This run uses the IHP SG13G2 PDK with a modified .lib file. The gates' delay, capacitance and power values were changed, so the results differ from those of the original IHP SG13G2. The other PDK files (.lef, .gds, wire RC) are unchanged.

## src/rtl/logic_axi4_stream_transfer_counter_multi.sv

```systemverilog
// rtl/logic_axi4_stream_transfer_counter_multi.sv - multi-channel AXI4-Stream beat/packet/byte counter with snapshot report stream
// Optional feature macro: LOGIC_AXI4_STREAM_TRANSFER_COUNTER_MULTI_SATURATE_EN (defined: saturating counters, undefined: wrapping counters)
module logic_axi4_stream_transfer_counter_multi #(
    parameter int CHANNELS      = 4,
    parameter int MODE          = 0,
    parameter int TDATA_BYTES   = 4,
    parameter int COUNTER_WIDTH = 32,
    parameter int REPORT_PERIOD = 0,
    localparam int CH_W         = (CHANNELS > 1) ? $clog2(CHANNELS) : 1
) (
    input  logic                        aclk,
    input  logic                        areset,
    input  logic                        snapshot,
    input  logic [CHANNELS-1:0]         monitor_tvalid,
    input  logic [CHANNELS-1:0]         monitor_tready,
    input  logic [CHANNELS-1:0]         monitor_tlast,
    input  logic [CHANNELS*TDATA_BYTES-1:0] monitor_tkeep,
    output logic                        tx_tvalid,
    input  logic                        tx_tready,
    output logic                        tx_tlast,
    output logic [TDATA_BYTES*8-1:0]    tx_tdata,
    output logic [CH_W-1:0]             tx_tid,
    output logic                        tx_tuser
);

    localparam int TDATA_W = TDATA_BYTES * 8;
    localparam int INC_W   = $clog2(TDATA_BYTES + 1);
    localparam int SUM_W   = ((COUNTER_WIDTH > INC_W) ? COUNTER_WIDTH : INC_W) + 1;
    localparam logic [SUM_W-1:0] CNT_MAX = SUM_W'({COUNTER_WIDTH{1'b1}});

    typedef enum logic {
        S_IDLE = 1'b0,
        S_SEND = 1'b1
    } state_t;

    state_t                     r_state;
    state_t                     w_state_next;
    logic [COUNTER_WIDTH-1:0]   r_count  [CHANNELS];
    logic [COUNTER_WIDTH-1:0]   r_shadow [CHANNELS];
    logic [INC_W-1:0]           w_inc    [CHANNELS];
    logic [CH_W-1:0]            r_idx;
    logic [CH_W-1:0]            w_idx_inc;
    logic                       r_overrun;
    logic                       r_tx_tvalid;
    logic                       r_tx_tlast;
    logic [TDATA_W-1:0]         r_tx_tdata;
    logic [CH_W-1:0]            r_tx_tid;
    logic                       r_tx_tuser;
    logic                       w_timer_fire;
    logic                       w_trigger;
    logic                       w_accept;
    logic                       w_hs;
    logic                       w_last_beat;

    // Counter add with either saturation or modulo wrap; the sum is one bit wider so a crossing is visible
    function automatic logic [COUNTER_WIDTH-1:0] f_add(input logic [COUNTER_WIDTH-1:0] base,
                                                       input logic [INC_W-1:0] inc);
        logic [SUM_W-1:0] sum;
        sum = SUM_W'(base) + SUM_W'(inc);
`ifdef LOGIC_AXI4_STREAM_TRANSFER_COUNTER_MULTI_SATURATE_EN
        if (sum > CNT_MAX) begin
            f_add = {COUNTER_WIDTH{1'b1}};
        end else begin
            f_add = sum[COUNTER_WIDTH-1:0];
        end
`else
        f_add = sum[COUNTER_WIDTH-1:0];
`endif
        return f_add;
    endfunction

    // Per-channel increment for this cycle, selected by the counting mode
    always_comb begin
        for (int i = 0; i < CHANNELS; i++) begin
            logic [INC_W-1:0] pop;
            logic             hs;
            pop = '0;
            for (int b = 0; b < TDATA_BYTES; b++) begin
                pop = pop + INC_W'(monitor_tkeep[i*TDATA_BYTES + b]);
            end
            hs = monitor_tvalid[i] & monitor_tready[i];
            w_inc[i] = '0;
            if (hs) begin
                if (MODE == 1) begin
                    w_inc[i] = INC_W'(monitor_tlast[i]);
                end else if (MODE == 2) begin
                    w_inc[i] = pop;
                end else begin
                    w_inc[i] = INC_W'(1);
                end
            end
        end
    end

    generate
        if (REPORT_PERIOD > 0) begin : g_timer
            localparam int TW = (REPORT_PERIOD > 1) ? $clog2(REPORT_PERIOD) : 1;
            logic [TW-1:0] r_timer;

            // Free-running period timer, independent of report activity
            always_ff @(posedge aclk) begin
                if (areset) begin
                    r_timer <= '0;
                end else if (r_timer == TW'(REPORT_PERIOD - 1)) begin
                    r_timer <= '0;
                end else begin
                    r_timer <= r_timer + 1'b1;
                end
            end

            assign w_timer_fire = (r_timer == TW'(REPORT_PERIOD - 1));
        end else begin : g_no_timer
            assign w_timer_fire = 1'b0;
        end
    endgenerate

    assign w_trigger   = snapshot | w_timer_fire;
    assign w_accept    = (r_state == S_IDLE) & w_trigger;
    assign w_hs        = r_tx_tvalid & tx_tready;
    assign w_last_beat = (r_idx == CH_W'(CHANNELS - 1));
    assign w_idx_inc   = r_idx + 1'b1;

    // FSM state register
    always_ff @(posedge aclk) begin
        if (areset) begin
            r_state <= S_IDLE;
        end else begin
            r_state <= w_state_next;
        end
    end

    // FSM next state: one report per accepted trigger, ending on the last-beat handshake
    always_comb begin
        w_state_next = r_state;
        case (r_state)
            S_IDLE: begin
                if (w_trigger) begin
                    w_state_next = S_SEND;
                end
            end
            S_SEND: begin
                if (w_hs && w_last_beat) begin
                    w_state_next = S_IDLE;
                end
            end
            default: w_state_next = S_IDLE;
        endcase
    end

    // Live counters; on an accepted trigger they restart from this cycle's increment so no beat is lost
    always_ff @(posedge aclk) begin
        for (int i = 0; i < CHANNELS; i++) begin
            if (areset) begin
                r_count[i] <= '0;
            end else if (w_accept) begin
                r_count[i] <= f_add('0, w_inc[i]);
            end else begin
                r_count[i] <= f_add(r_count[i], w_inc[i]);
            end
        end
    end

    // Shadow copy of the counters, frozen for the whole report
    always_ff @(posedge aclk) begin
        for (int i = 0; i < CHANNELS; i++) begin
            if (areset) begin
                r_shadow[i] <= '0;
            end else if (w_accept) begin
                r_shadow[i] <= r_count[i];
            end
        end
    end

    // Sticky overrun: a trigger arriving while a report is still being sent is dropped and remembered
    always_ff @(posedge aclk) begin
        if (areset) begin
            r_overrun <= 1'b0;
        end else if (w_accept) begin
            r_overrun <= 1'b0;
        end else if (w_trigger) begin
            r_overrun <= 1'b1;
        end
    end

    // Beat index and registered report outputs; the next beat is loaded only on a handshake
    always_ff @(posedge aclk) begin
        if (areset) begin
            r_idx       <= '0;
            r_tx_tvalid <= 1'b0;
            r_tx_tlast  <= 1'b0;
            r_tx_tdata  <= '0;
            r_tx_tid    <= '0;
            r_tx_tuser  <= 1'b0;
        end else if (w_accept) begin
            r_idx       <= '0;
            r_tx_tvalid <= 1'b1;
            r_tx_tlast  <= (CHANNELS == 1);
            r_tx_tdata  <= TDATA_W'(r_count[0]);
            r_tx_tid    <= '0;
            r_tx_tuser  <= r_overrun;
        end else if (w_hs) begin
            if (w_last_beat) begin
                r_tx_tvalid <= 1'b0;
                r_tx_tlast  <= 1'b0;
            end else begin
                r_idx       <= w_idx_inc;
                r_tx_tdata  <= TDATA_W'(r_shadow[w_idx_inc]);
                r_tx_tid    <= w_idx_inc;
                r_tx_tlast  <= (w_idx_inc == CH_W'(CHANNELS - 1));
            end
        end
    end

    assign tx_tvalid = r_tx_tvalid;
    assign tx_tlast  = r_tx_tlast;
    assign tx_tdata  = r_tx_tdata;
    assign tx_tid    = r_tx_tid;
    assign tx_tuser  = r_tx_tuser;

endmodule

```

## config.mk

```make
export PLATFORM = ihp-sg13g2
export DESIGN_NAME = logic_axi4_stream_transfer_counter_multi
export DESIGN_NICKNAME = d
export VERILOG_FILES = /design/src/rtl/logic_axi4_stream_transfer_counter_multi.sv
export SDC_FILE = /design/constraint.sdc
export NUM_CORES = 1
export LEC_CHECK = 0
export BUFFER_PORTS_ARGS = -buffer_cell sg13g2_buf_2
export CORE_UTILIZATION = 48
export CTS_CLUSTER_DIAMETER = 100
export CTS_CLUSTER_SIZE = 8
export DETAILED_ROUTE_END_ITERATION = 12
export HOLD_SLACK_MARGIN = 0.06
export LIB_FILES = /design/modified/sg13g2_stdcell_typ_1p20V_25C.lib
export PLACE_DENSITY_LB_ADDON = 0.15
export SYNTH_ARGS = -nofsm -noshare
export SYNTH_HDL_FRONTEND = slang
export SYNTH_SLANG_ARGS = --single-unit
```

## constraint.sdc

```tcl
create_clock -name aclk -period 1.17 [get_ports aclk]
set_input_delay 0.0585 -clock aclk [delete_from_list [all_inputs] [get_ports aclk]]
set_output_delay 0.0585 -clock aclk [all_outputs]
set_load 0.05 [all_outputs]
```

## ihp-sg13g2_excerpts/config.mk

```make
# Excerpt of ihp-sg13g2/config.mk
# The design's config.mk overrides what is set with ?=.
export DONT_USE_CELLS += \
sg13g2_lgcp_1 \
sg13g2_sighold \
sg13g2_slgcp_1 \
sg13g2_dfrbp_2
export IO_PLACER_V ?= Metal2
export IO_PLACER_H ?= Metal3
export CORE_MARGIN ?= 17.5
export PLACE_DENSITY ?= 0.65
export MIN_ROUTING_LAYER    ?= Metal2
export MAX_ROUTING_LAYER    ?= Metal5
```

## ihp-sg13g2_excerpts/tech.lef

```lef
# Excerpt of ihp-sg13g2/lef/sg13g2_tech.lef
LAYER Metal1
  TYPE ROUTING ;
  DIRECTION HORIZONTAL ;
  PITCH 0.42 ;
  WIDTH 0.16 ;
END Metal1
LAYER Metal2
  TYPE ROUTING ;
  DIRECTION VERTICAL ;
  PITCH 0.48 ;
  WIDTH 0.20 ;
END Metal2
LAYER Metal3
  TYPE ROUTING ;
  DIRECTION HORIZONTAL ;
  PITCH 0.42 ;
  WIDTH 0.20 ;
END Metal3
LAYER Metal4
  TYPE ROUTING ;
  DIRECTION VERTICAL ;
  PITCH 0.48 ;
  WIDTH 0.20 ;
END Metal4
LAYER Metal5
  TYPE ROUTING ;
  DIRECTION HORIZONTAL ;
  PITCH 0.42 ;
  WIDTH 0.20 ;
END Metal5
# Excerpt of ihp-sg13g2/lef/sg13g2_stdcell.lef
SITE CoreSite
  CLASS CORE ;
  SIZE 0.48 BY 3.78 ;
END CoreSite
```

## ihp-sg13g2_excerpts/setRC.tcl

```tcl
# Excerpt of ihp-sg13g2/setRC.tcl
# kohm/um and pF/um, for estimates until the routed wires are extracted.
set_layer_rc -layer Metal2 -resistance 2.53519E-03 -capacitance 1.69121E-04
set_layer_rc -layer Metal3 -resistance 1.54329E-03 -capacitance 1.82832E-04
set_layer_rc -layer Metal4 -resistance 6.31424E-04 -capacitance 1.66454E-04
set_layer_rc -layer Metal5 -resistance 6.84051E-04 -capacitance 8.57431E-05
set_wire_rc -signal -resistance 2.07259E-03 -capacitance 1.73072E-04
set_wire_rc -clock -resistance 2.48603E-03 -capacitance 1.44812E-04
```

## ihp-sg13g2_excerpts/modified/cells.lib

```liberty
/* modified .lib (not the original values) */
/* An excerpt, not the whole library; the values are the modified ones that the flow read. It holds,
   for a selection of cell families, the type with the most instances after synthesis. Some cells of
   the worst setup path after synthesis are included. Delay tables are given for some arcs of that
   path, cut to the rows and columns near its slews and loads. Where several tables fit an arc's
   edges, the slowest sets its delay; tables that set no delay on this path are left out. The other
   tables are samples, cut to their first index points. Other cells, attributes and tables are
   omitted. */
/* /design/modified/sg13g2_stdcell_typ_1p20V_25C.lib (modified) */
library (sg13g2_stdcell_typ_1p20V_25C) {
  delay_model : table_lookup;
  capacitive_load_unit (1,pf);
  leakage_power_unit : "1pW";
  time_unit : "1ns";
  voltage_unit : "1V";
  input_threshold_pct_fall : 50;
  input_threshold_pct_rise : 50;
  nom_voltage : 1.2;
  output_threshold_pct_fall : 50;
  output_threshold_pct_rise : 50;
  slew_lower_threshold_pct_fall : 20;
  slew_lower_threshold_pct_rise : 20;
  slew_upper_threshold_pct_fall : 80;
  slew_upper_threshold_pct_rise : 80;
  power_lut_template (POWER_7x7ds1) {
    variable_1 : input_transition_time;
    variable_2 : total_output_net_capacitance;
  }
  lu_table_template (TIMING_DELAY_7x7ds1) {
    variable_1 : input_net_transition;
    variable_2 : total_output_net_capacitance;
  }
  power_lut_template (passive_POWER_7x1ds1) {
    variable_1 : input_transition_time;
  }
  cell (sg13g2_a21o_1) {
    area : 12.7008;
    pin (X) {
      direction : "output";
      function : "((A1*A2)+B1)";
      max_capacitance : 0.3;
      timing () {
        related_pin : "A2";
        timing_sense : positive_unate;
        timing_type : combinational;
        when : "!B1";
        cell_rise (TIMING_DELAY_7x7ds1) {
          index_1 ("0.0186, 0.0966, 0.174");
          index_2 ("0.001, 0.0234");
          values ( \
            "0.0592836, 0.108695", \
            "0.0825377, 0.132245", \
            "0.0995197, 0.149994" \
          );
        }
      }
    }
    pin (A1) {
      direction : "input";
      capacitance : 0.002473;
      rise_capacitance : 0.00246608;
      fall_capacitance : 0.00247992;
    }
    pin (A2) {
      direction : "input";
      capacitance : 0.00255468;
      rise_capacitance : 0.00259476;
      fall_capacitance : 0.00251458;
    }
    pin (B1) {
      direction : "input";
      capacitance : 0.00239478;
      rise_capacitance : 0.00245332;
      fall_capacitance : 0.00233625;
    }
  }
  cell (sg13g2_a21oi_1) {
    area : 9.072;
    cell_leakage_power : 167.136;
    pin (Y) {
      direction : "output";
      function : "!((A1*A2)+B1)";
      max_capacitance : 0.3;
      timing () {
        related_pin : "A2";
        timing_sense : negative_unate;
        timing_type : combinational;
        cell_fall (TIMING_DELAY_7x7ds1) {
          index_1 ("0.0186, 0.0966, 0.174");
          index_2 ("0.001, 0.0234");
          values ( \
            "0.0306085, 0.0967701", \
            "0.0507676, 0.122908", \
            "0.0640191, 0.145546" \
          );
        }
      }
      internal_power () {
        related_pin : "B1";
        rise_power (POWER_7x7ds1) {
          index_1 ("0.0186, 0.0966");
          index_2 ("0.001, 0.0234");
          values ( \
            "0.00266778, 0.00320006", \
            "0.00259707, 0.00290401" \
          );
        }
      }
    }
    pin (A1) {
      direction : "input";
      capacitance : 0.00274267;
      rise_capacitance : 0.00271719;
      fall_capacitance : 0.00276815;
    }
    pin (A2) {
      direction : "input";
      capacitance : 0.00277504;
      rise_capacitance : 0.0028172;
      fall_capacitance : 0.00273288;
    }
    pin (B1) {
      direction : "input";
      capacitance : 0.00261924;
      rise_capacitance : 0.00268341;
      fall_capacitance : 0.00255509;
    }
  }
  cell (sg13g2_and2_1) {
    area : 9.072;
    cell_leakage_power : 185.774;
    pin (X) {
      direction : "output";
      function : "(A*B)";
      max_capacitance : 0.3;
      timing () {
        related_pin : "A";
        timing_sense : positive_unate;
        timing_type : combinational;
        cell_rise (TIMING_DELAY_7x7ds1) {
          index_1 ("0.0186, 0.0966");
          index_2 ("0.001, 0.0234, 0.039");
          values ( \
            "0.0331487, 0.067541, 0.0893925", \
            "0.0492436, 0.0841225, 0.105936" \
          );
        }
      }
    }
    pin (A) {
      direction : "input";
      capacitance : 0.00287309;
      rise_capacitance : 0.00287514;
      fall_capacitance : 0.00287104;
    }
    pin (B) {
      direction : "input";
      capacitance : 0.00286582;
      rise_capacitance : 0.00292613;
      fall_capacitance : 0.0028055;
    }
  }
  cell (sg13g2_buf_1) {
    area : 7.2576;
    cell_leakage_power : 111.42;
    pin (X) {
      direction : "output";
      function : "A";
      max_capacitance : 0.3;
    }
    pin (A) {
      direction : "input";
      capacitance : 0.00264817;
      rise_capacitance : 0.00268249;
      fall_capacitance : 0.00261384;
    }
  }
  cell (sg13g2_buf_2) {
    area : 9.072;
    pin (X) {
      direction : "output";
      function : "A";
      max_capacitance : 0.6;
      timing () {
        related_pin : "A";
        timing_sense : positive_unate;
        timing_type : combinational;
        cell_rise (TIMING_DELAY_7x7ds1) {
          index_1 ("0.0186, 0.0966, 0.174");
          index_2 ("0.001, 0.0468, 0.078");
          values ( \
            "0.0521435, 0.117368, 0.158069", \
            "0.0869628, 0.153192, 0.193849", \
            "0.109492, 0.177099, 0.217818" \
          );
        }
      }
    }
    pin (A) {
      direction : "input";
      capacitance : 0.00306453;
      rise_capacitance : 0.00311571;
      fall_capacitance : 0.00301336;
    }
  }
  cell (sg13g2_dfrbpq_1) {
    area : 48.9888;
    cell_leakage_power : 658.566;
    pin (Q) {
      direction : "output";
      function : "IQ";
      max_capacitance : 0.3;
      timing () {
        related_pin : "CLK";
        timing_sense : non_unate;
        timing_type : rising_edge;
        cell_rise (TIMING_DELAY_7x7ds1) {
          index_1 ("0.0186, 0.0966");
          index_2 ("0.039, 0.0648");
          values ( \
            "0.177464, 0.225617", \
            "0.2031, 0.251013" \
          );
        }
      }
    }
    pin (CLK) {
      direction : "input";
      capacitance : 0.00240962;
      rise_capacitance : 0.00258333;
      fall_capacitance : 0.00220696;
      internal_power () {
        rise_power (passive_POWER_7x1ds1) {
          index_1 ("0.0186, 0.0966");
          values ( \
            "0.0108259, 0.0104473" \
          );
        }
      }
    }
    pin (D) {
      direction : "input";
      capacitance : 0.00123507;
      rise_capacitance : 0.00122629;
      fall_capacitance : 0.00124386;
    }
    pin (RESET_B) {
      direction : "input";
      capacitance : 0.00442539;
      rise_capacitance : 0.00443403;
      fall_capacitance : 0.00441819;
    }
    ff (IQ,IQN) {
      clear : "RESET_B'";
      clocked_on : "CLK";
      next_state : "D";
    }
  }
  cell (sg13g2_inv_1) {
    area : 5.4432;
    cell_leakage_power : 79.384;
    pin (Y) {
      direction : "output";
      function : "!(A)";
      max_capacitance : 0.3;
      timing () {
        related_pin : "A";
        timing_sense : negative_unate;
        timing_type : combinational;
        cell_rise (TIMING_DELAY_7x7ds1) {
          index_1 ("0.0186, 0.0966, 0.174");
          index_2 ("0.001, 0.0234, 0.039");
          values ( \
            "0.013984, 0.0577299, 0.0871332", \
            "0.0270867, 0.0866177, 0.117193", \
            "0.0336323, 0.1095, 0.143641" \
          );
        }
      }
    }
    pin (A) {
      direction : "input";
      capacitance : 0.00295347;
      rise_capacitance : 0.00300678;
      fall_capacitance : 0.00290018;
    }
  }
  cell (sg13g2_mux2_1) {
    area : 18.144;
    cell_leakage_power : 238.949;
    pin (X) {
      direction : "output";
      function : "(!S*A0)+(S*A1)";
      max_capacitance : 0.3;
      timing () {
        related_pin : "S";
        timing_sense : negative_unate;
        timing_type : combinational;
        when : "(A0 * !A1)";
        cell_fall (TIMING_DELAY_7x7ds1) {
          index_1 ("0.0186, 0.0966, 0.174");
          index_2 ("0.001, 0.0234");
          values ( \
            "0.0887085, 0.130998", \
            "0.110075, 0.152318", \
            "0.12369, 0.165858" \
          );
        }
      }
    }
    pin (A0) {
      direction : "input";
      capacitance : 0.00289177;
      rise_capacitance : 0.00293593;
      fall_capacitance : 0.0028476;
    }
    pin (A1) {
      direction : "input";
      capacitance : 0.00299999;
      rise_capacitance : 0.00304398;
      fall_capacitance : 0.00295601;
    }
    pin (S) {
      direction : "input";
      capacitance : 0.00525232;
      rise_capacitance : 0.00530045;
      fall_capacitance : 0.00520419;
    }
  }
  cell (sg13g2_nand2_1) {
    area : 7.2576;
    cell_leakage_power : 129.181;
    pin (Y) {
      direction : "output";
      function : "!(A*B)";
      max_capacitance : 0.3;
      timing () {
        related_pin : "A";
        timing_sense : negative_unate;
        timing_type : combinational;
        cell_rise (TIMING_DELAY_7x7ds1) {
          index_1 ("0.0186, 0.0966");
          index_2 ("0.001, 0.0234, 0.039");
          values ( \
            "0.0145395, 0.0555906, 0.0832614", \
            "0.0279716, 0.0828883, 0.111546" \
          );
        }
      }
      internal_power () {
        related_pin : "B";
        rise_power (POWER_7x7ds1) {
          index_1 ("0.0186, 0.0966, 0.174");
          index_2 ("0.001, 0.0234");
          values ( \
            "0.00306904, 0.00330117", \
            "0.00282902, 0.00308699", \
            "0.00301206, 0.00298997" \
          );
        }
      }
    }
    pin (A) {
      direction : "input";
      capacitance : 0.00242418;
      rise_capacitance : 0.00245922;
      fall_capacitance : 0.00238914;
    }
    pin (B) {
      direction : "input";
      capacitance : 0.00250162;
      rise_capacitance : 0.00260067;
      fall_capacitance : 0.00240257;
    }
  }
  cell (sg13g2_nor2_1) {
    area : 7.2576;
    cell_leakage_power : 76.2896;
    pin (Y) {
      direction : "output";
      function : "!(A+B)";
      max_capacitance : 0.3;
      timing () {
        related_pin : "A";
        timing_sense : negative_unate;
        timing_type : combinational;
        cell_rise (TIMING_DELAY_7x7ds1) {
          index_1 ("0.0186, 0.0966, 0.174");
          index_2 ("0.001, 0.0234");
          values ( \
            "0.029783, 0.122771", \
            "0.0465835, 0.144868", \
            "0.0557123, 0.164149" \
          );
        }
      }
    }
    pin (A) {
      direction : "input";
      capacitance : 0.00237173;
      rise_capacitance : 0.0023495;
      fall_capacitance : 0.00239396;
    }
    pin (B) {
      direction : "input";
      capacitance : 0.00227687;
      rise_capacitance : 0.00233436;
      fall_capacitance : 0.00221937;
    }
  }
  cell (sg13g2_o21ai_1) {
    area : 9.072;
    cell_leakage_power : 139.304;
    pin (Y) {
      direction : "output";
      function : "!((A1+A2)*B1)";
      max_capacitance : 0.3;
      timing () {
        related_pin : "A2";
        timing_sense : negative_unate;
        timing_type : combinational;
        cell_rise (TIMING_DELAY_7x7ds1) {
          index_1 ("0.0186, 0.0966");
          index_2 ("0.001, 0.0234");
          values ( \
            "0.0526354, 0.194728", \
            "0.0791077, 0.226793" \
          );
        }
      }
    }
    pin (A1) {
      direction : "input";
      capacitance : 0.00364127;
      rise_capacitance : 0.00374131;
      fall_capacitance : 0.00354123;
    }
    pin (A2) {
      direction : "input";
      capacitance : 0.00360785;
      rise_capacitance : 0.00380974;
      fall_capacitance : 0.00340595;
    }
    pin (B1) {
      direction : "input";
      capacitance : 0.0034664;
      rise_capacitance : 0.00356359;
      fall_capacitance : 0.00336921;
    }
  }
  cell (sg13g2_or3_1) {
    area : 12.7008;
    cell_leakage_power : 208.488;
    pin (X) {
      direction : "output";
      function : "(A+B+C)";
      max_capacitance : 0.3;
      timing () {
        related_pin : "A";
        timing_sense : positive_unate;
        timing_type : combinational;
        cell_rise (TIMING_DELAY_7x7ds1) {
          index_1 ("0.0186, 0.0966, 0.174");
          index_2 ("0.001, 0.0234, 0.039");
          values ( \
            "0.0432528, 0.088572, 0.117858", \
            "0.0706461, 0.11623, 0.145488", \
            "0.0892701, 0.135585, 0.164819" \
          );
        }
      }
    }
    pin (A) {
      direction : "input";
      capacitance : 0.00285365;
      rise_capacitance : 0.00286529;
      fall_capacitance : 0.00284203;
    }
    pin (B) {
      direction : "input";
      capacitance : 0.00278039;
      rise_capacitance : 0.00282082;
      fall_capacitance : 0.00273997;
    }
    pin (C) {
      direction : "input";
      capacitance : 0.00264339;
      rise_capacitance : 0.00274933;
      fall_capacitance : 0.00253746;
    }
  }
  cell (sg13g2_tiehi) {
    area : 7.2576;
    cell_leakage_power : 84.1958;
    pin (L_HI) {
      direction : "output";
      function : "1";
    }
  }
  cell (sg13g2_xor2_1) {
    area : 14.5152;
    cell_leakage_power : 153.398;
    pin (X) {
      direction : "output";
      function : "(A^B)";
      max_capacitance : 0.3;
      timing () {
        related_pin : "A";
        timing_sense : non_unate;
        timing_type : combinational;
        cell_rise (TIMING_DELAY_7x7ds1) {
          index_1 ("0.0186, 0.0966");
          index_2 ("0.001, 0.0234");
          values ( \
            "0.0369975, 0.12012", \
            "0.0550239, 0.140973" \
          );
        }
      }
    }
    pin (A) {
      direction : "input";
      capacitance : 0.00471112;
      rise_capacitance : 0.00476719;
      fall_capacitance : 0.00465504;
    }
    pin (B) {
      direction : "input";
      capacitance : 0.0042112;
      rise_capacitance : 0.00427775;
      fall_capacitance : 0.00414465;
    }
  }
}
```

# results with the modified .lib
# Cells and area after synthesis, for the excerpt's cell types
[synth_cell_usage]
columns = ["cell", "n", "area_um2"]
rows = [
  ["nand2_1", 274, 1988.6],
  ["dfrbpq_1", 263, 12884.1],
  ["nor2_1", 141, 1023.3],
  ["a21oi_1", 138, 1251.9],
  ["xor2_1", 73, 1059.6],
  ["o21ai_1", 71, 644.1],
  ["buf_1", 61, 442.7],
  ["buf_2", 33, 299.4],
  ["mux2_1", 32, 580.6],
  ["a21o_1", 32, 406.4],
  ["inv_1", 16, 87.1],
  ["and2_1", 15, 136.1],
  ["or3_1", 6, 76.2],
  ["tiehi", 1, 7.3],
  ["types not in the excerpt (17)", 229, 2652.7],
  ["all cells", 1385, 23540.0],
]

# Cell delays on the worst setup path before layout
# No wires, ideal clock.
[synth_launch]
path_kind = "reg2reg"
launch_clk_at_ns = 0.0000
[synth_path_arcs]
columns = ["cell", "pins", "edges", "input_slew_ns", "load_pF", "cell_delay_ns", "out_arrival_ns"]
rows = [
  ["dfrbpq_1", "CLK -> Q", "rise -> rise", 0.0000, 0.0531, 0.1977, 0.1977],
  ["buf_2", "A -> X", "rise -> rise", 0.1489, 0.0408, 0.1605, 0.3582],
  ["buf_2", "A -> X", "rise -> rise", 0.0876, 0.0530, 0.1572, 0.5154],
  ["mux2_1", "S -> X", "rise -> fall", 0.1088, 0.0034, 0.1168, 0.6322],
  ["o21ai_1", "A2 -> Y", "fall -> rise", 0.0232, 0.0026, 0.0644, 0.6965],
  ["a21o_1", "A2 -> X", "rise -> rise", 0.0629, 0.0028, 0.0765, 0.7730],
  ["a21oi_1", "A2 -> Y", "rise -> fall", 0.0206, 0.0012, 0.0318, 0.8049],
]
[synth_capture]
arrival_time_ns = 0.8049
t_required_ns = 1.0894
path_slack_ns = 0.2846

# results with the modified .lib
==> run summary <==
Drt
- number of detailed-routing iterations run before antenna repair: 4
- Detailed Route Iter0 Violations: 457
- Routed WL per cell: 23.4 um
- WL Metal4: 485 um
- final wirelength: 42,100 um
- via count: 9,859
- residual DRC count: 0
- detailed-routed wire length on Metal3: 17,700 um
- sum of routed wire segments on Metal2: 23,900 um
- Post-DRT Antenna Nets: 0
- average via count per standard cell: 5.47

Clock tree
- Max clock buf depth: 3
- root buffer cell: buf_8
- number of clock buffers inserted by TritonCTS: 42
- hold-fix buffers at CTS: 15
- TritonCTS sink count: 263
- number of levels in the clock H-tree: 3
- TritonCTS clock tree: done
- clock-pin transition on the worst setup and hold timing paths: 0.02 ns
- worst-skew pair later-pin latency: 0.30 ns
- setup fix buffers added after clock tree synthesis: 0
- post-cts resize count: 0

Global routing
- global-route wire length before repair: 67,000 um
- residual overflow from global routing: 0
- overall fraction of global-route tracks in use: 8.52%
- number of antenna violations at the first check in global routing: 0
- number of global-route vias before repair: 10,100
- maximum number of pins on one net before global-route repair: 9

Die
- floorplan die area: 65,800 um^2
- die boundary height: 256 um
- floorplan die width: 256 um
- Starting Density: 48.6%
- site row count: 58
- placeable core area: 48,400 um^2
- TAP cells: 0
- I/O pin total: 69

Timing
- number of max-fanout violations in the final report: 0
- Worst Tran Pin Value: 0.262 ns
- total setup violations reported at the end of the flow: 0
- final worst path period need: 1.02 ns
- worst clock skew: 0.00705 ns
- post-route setup TNS: 0 ns
- fmax: 0.979 GHz
- unrepaired setup endpoints after global routing: false
- count of pins over their slew limit: 0
- Max-Slew Margin vs Limit: 89.5%
- post-route clock period utilization: 87.3%
- worst path setup slack after routing: 0.149 ns
- final hold violation count: 0
- Post-Route Hold Slack: 0.186 ns

Place
- number of I/O port buffers: 48
- setup slack after placement: 0.192 ns
- gp weighted congestion: 0.458
- HPWL reported at the end of detailed placement: 32,200 um

Yosys
- Area contributors post-synth: dfrbpq_1 (55%), nand2_1 (8.4%), a21oi_1 (5.3%)
- post-synthesis average cell area: 17.0 um^2
- post-synthesis instance area: 23,500 um^2
- library cells used by synthesis: 31
- count of warnings emitted by yosys: 1
- Synth Register Bits: 263
- Yosys top cell by area: dfrbpq_1
- Yosys top cell area share: 54.7%
- instance count of the mapped netlist: 1,385
- fraction of the yosys area taken by sequential cells: 54.7%

Flow run
- MaxCap Viol Count: 0

Critical path
- arrival time reported for the critical path endpoint: 1.24 ns
- sort of element at the end of the critical path: register
- startpoint kind of the worst setup timing path: input pin
- worst-path maximum fanout: 6
- critical path class: in2reg
- required time at the worst-slack endpoint: 1.39 ns

Cells and area
- Final Util: 58.7%
- proportion of layout cells with a drive suffix above 1: 6.89%
- number of nets at the end of the flow: 1,827
- count of inserted antenna diode cells: 0
- number of fillers in the final layout: 2,565
- Area Overhead vs Synth: 20.6%

Run status
- run status: completed

Power and ir drop
- switching power share of the total: 15.7%
- leakage power summed over all cells: 1.93 uW
- maximum vdd drop: 0.0221 V
- PD cells: 744 nW/um^2
- Switch Pwr: 3330 uW
- internal power: 17,800 uW
- share of total power in combinational logic: 3.6%
- clock share of power: 39.3%
- Seq pwr share: 57.1%

Min path
- worst min-delay path class: reg2reg

==> cell usage after synthesis (all sizes together) <==
master and number:
nor2b 3, and2 15, nand3 42, a21o 32
or2 2, nor4 17, mux2 32, nand2 275
nor3 15, or3 6, tiehi 1, and3 6
or4 3, o21ai 71, a21oi 139, buf 101
dfrbpq 263, nand3b 1, and4 5, inv 16
xnor2 49, nor2 141, xor2 73, nand4 43
nand2b 34
==> path summary, 6_finish.rpt <==
| path | end | startpoint | slack [ns] | cells after the start |
|---|---|---|---|---|
| setup / recovery | r_count[0][18] | monitor_tready[0] | 0.15 | 8 |
| hold / removal | r_shadow[3][31] | r_shadow[3][31] | 0.19 | 2 |
| setup reg to reg | r_count[0][18] | r_count[0][1] | 0.20 | 6 |
| hold reg to reg | r_shadow[3][31] | r_shadow[3][31] | 0.19 | 2 |
==> layout by cell type (no fill, tap or decap) <==
cell type and n:
nor2_1 141, buf_2 63, nand2b_1 34, and3_1 6, and2_1 15, mux2_1 32, nand3_1 42, nor3_1 15
nor2b_1 3, or2_1 2, tiehi 263, or3_1 6, buf_1 125, buf_4 2, inv_1 16, or4_1 3
buf_8 10, dlygate4sd3_1 15, xor2_1 73, o21ai_1 71, nand4_1 43, a21oi_2 1, a21oi_1 138, a21o_1 32
and4_1 5, dfrbpq_1 263, nor4_2 7, buf_16 40, nand2_2 1, xnor2_1 49, nand3b_1 1, nor4_1 10
nand2_1 274
==> flip-flops by register name, summed over array words and instances (netlist names) <==
signal / cells
r_count: 128
tx_tvalid: 1
r_idx: 2
r_shadow: 96
r_state: 1
tx_tuser: 1
r_overrun: 1
tx_tdata: 32
tx_tlast: 1
==> per-stage QoR <==
step / cell area [um^2] / power, uW / std cells
2_1_floorplan: 25400 / 12600 / 1647
4_1_cts: 28400 / 21200 / 1801
5_1_grt: 28400 / 21600 / 1801
3_3_place_gp: 26100 / 12900 / 1736
6_report: 28400 / 21100 / 1801
3_5_place_dp: 26100 / 12900 / 1736
==> layout make-up <==
class / instances / area, um^2 / share of cell area, %
Tie cell: 263 / 1910 / 6.72
Inverter: 16 / 87.1 / 0.307
Sequential cell: 263 / 12900 / 45.4
Clock buffer: 50 / 2030 / 7.16
Multi-Input combinational cell: 1004 / 9710 / 34.2
Timing Repair Buffer: 205 / 1770 / 6.23
==> kinds of logic (layout without fill, tap and decap cells) <==
group	count (synthesis)	count (layout)	synth area share [%]
AO/OA/AOI/OAI	242	242	9.84
XOR/XNOR	122	122	7.52
buffers and inverters	117	271	3.99
flip-flops	263	263	54.7
multiplexers	32	32	2.47
other	1	263	0.0308
AND/OR/NAND/NOR	608	608	21.4
==> routing by layer <==
metal   part of all wire [%]  vias up  GRT usage [%]
Metal4                   1.2        2         0.0198
Metal5                0.0048        -              0
Metal3                    42       97           13.0
Metal2                    57     4368           22.0
Metal1                     -     5392              -
==> critical path, stage by stage <==
cell and delay, ns:
dlygate4sd3_1 0.34, buf_2 0.09, nand4_1 0.15, nor4_2 0.25, buf_2 0.16, nand4_1 0.09
xor2_1 0.07, nor2_1 0.03
==> power groups by stage <==
stage | Clock, uW | Sequential (uW) | Combinational [uW]
floorplan | 0 | 12200 | 424
global placement | 0 | 12200 | 714
detailed placement | 0 | 12200 | 720
CTS | 8400 | 12100 | 750
global route | 8720 | 12100 | 846
finish | 8300 | 12100 | 759
No activity file was read; power rests on OpenSTA's default activity.
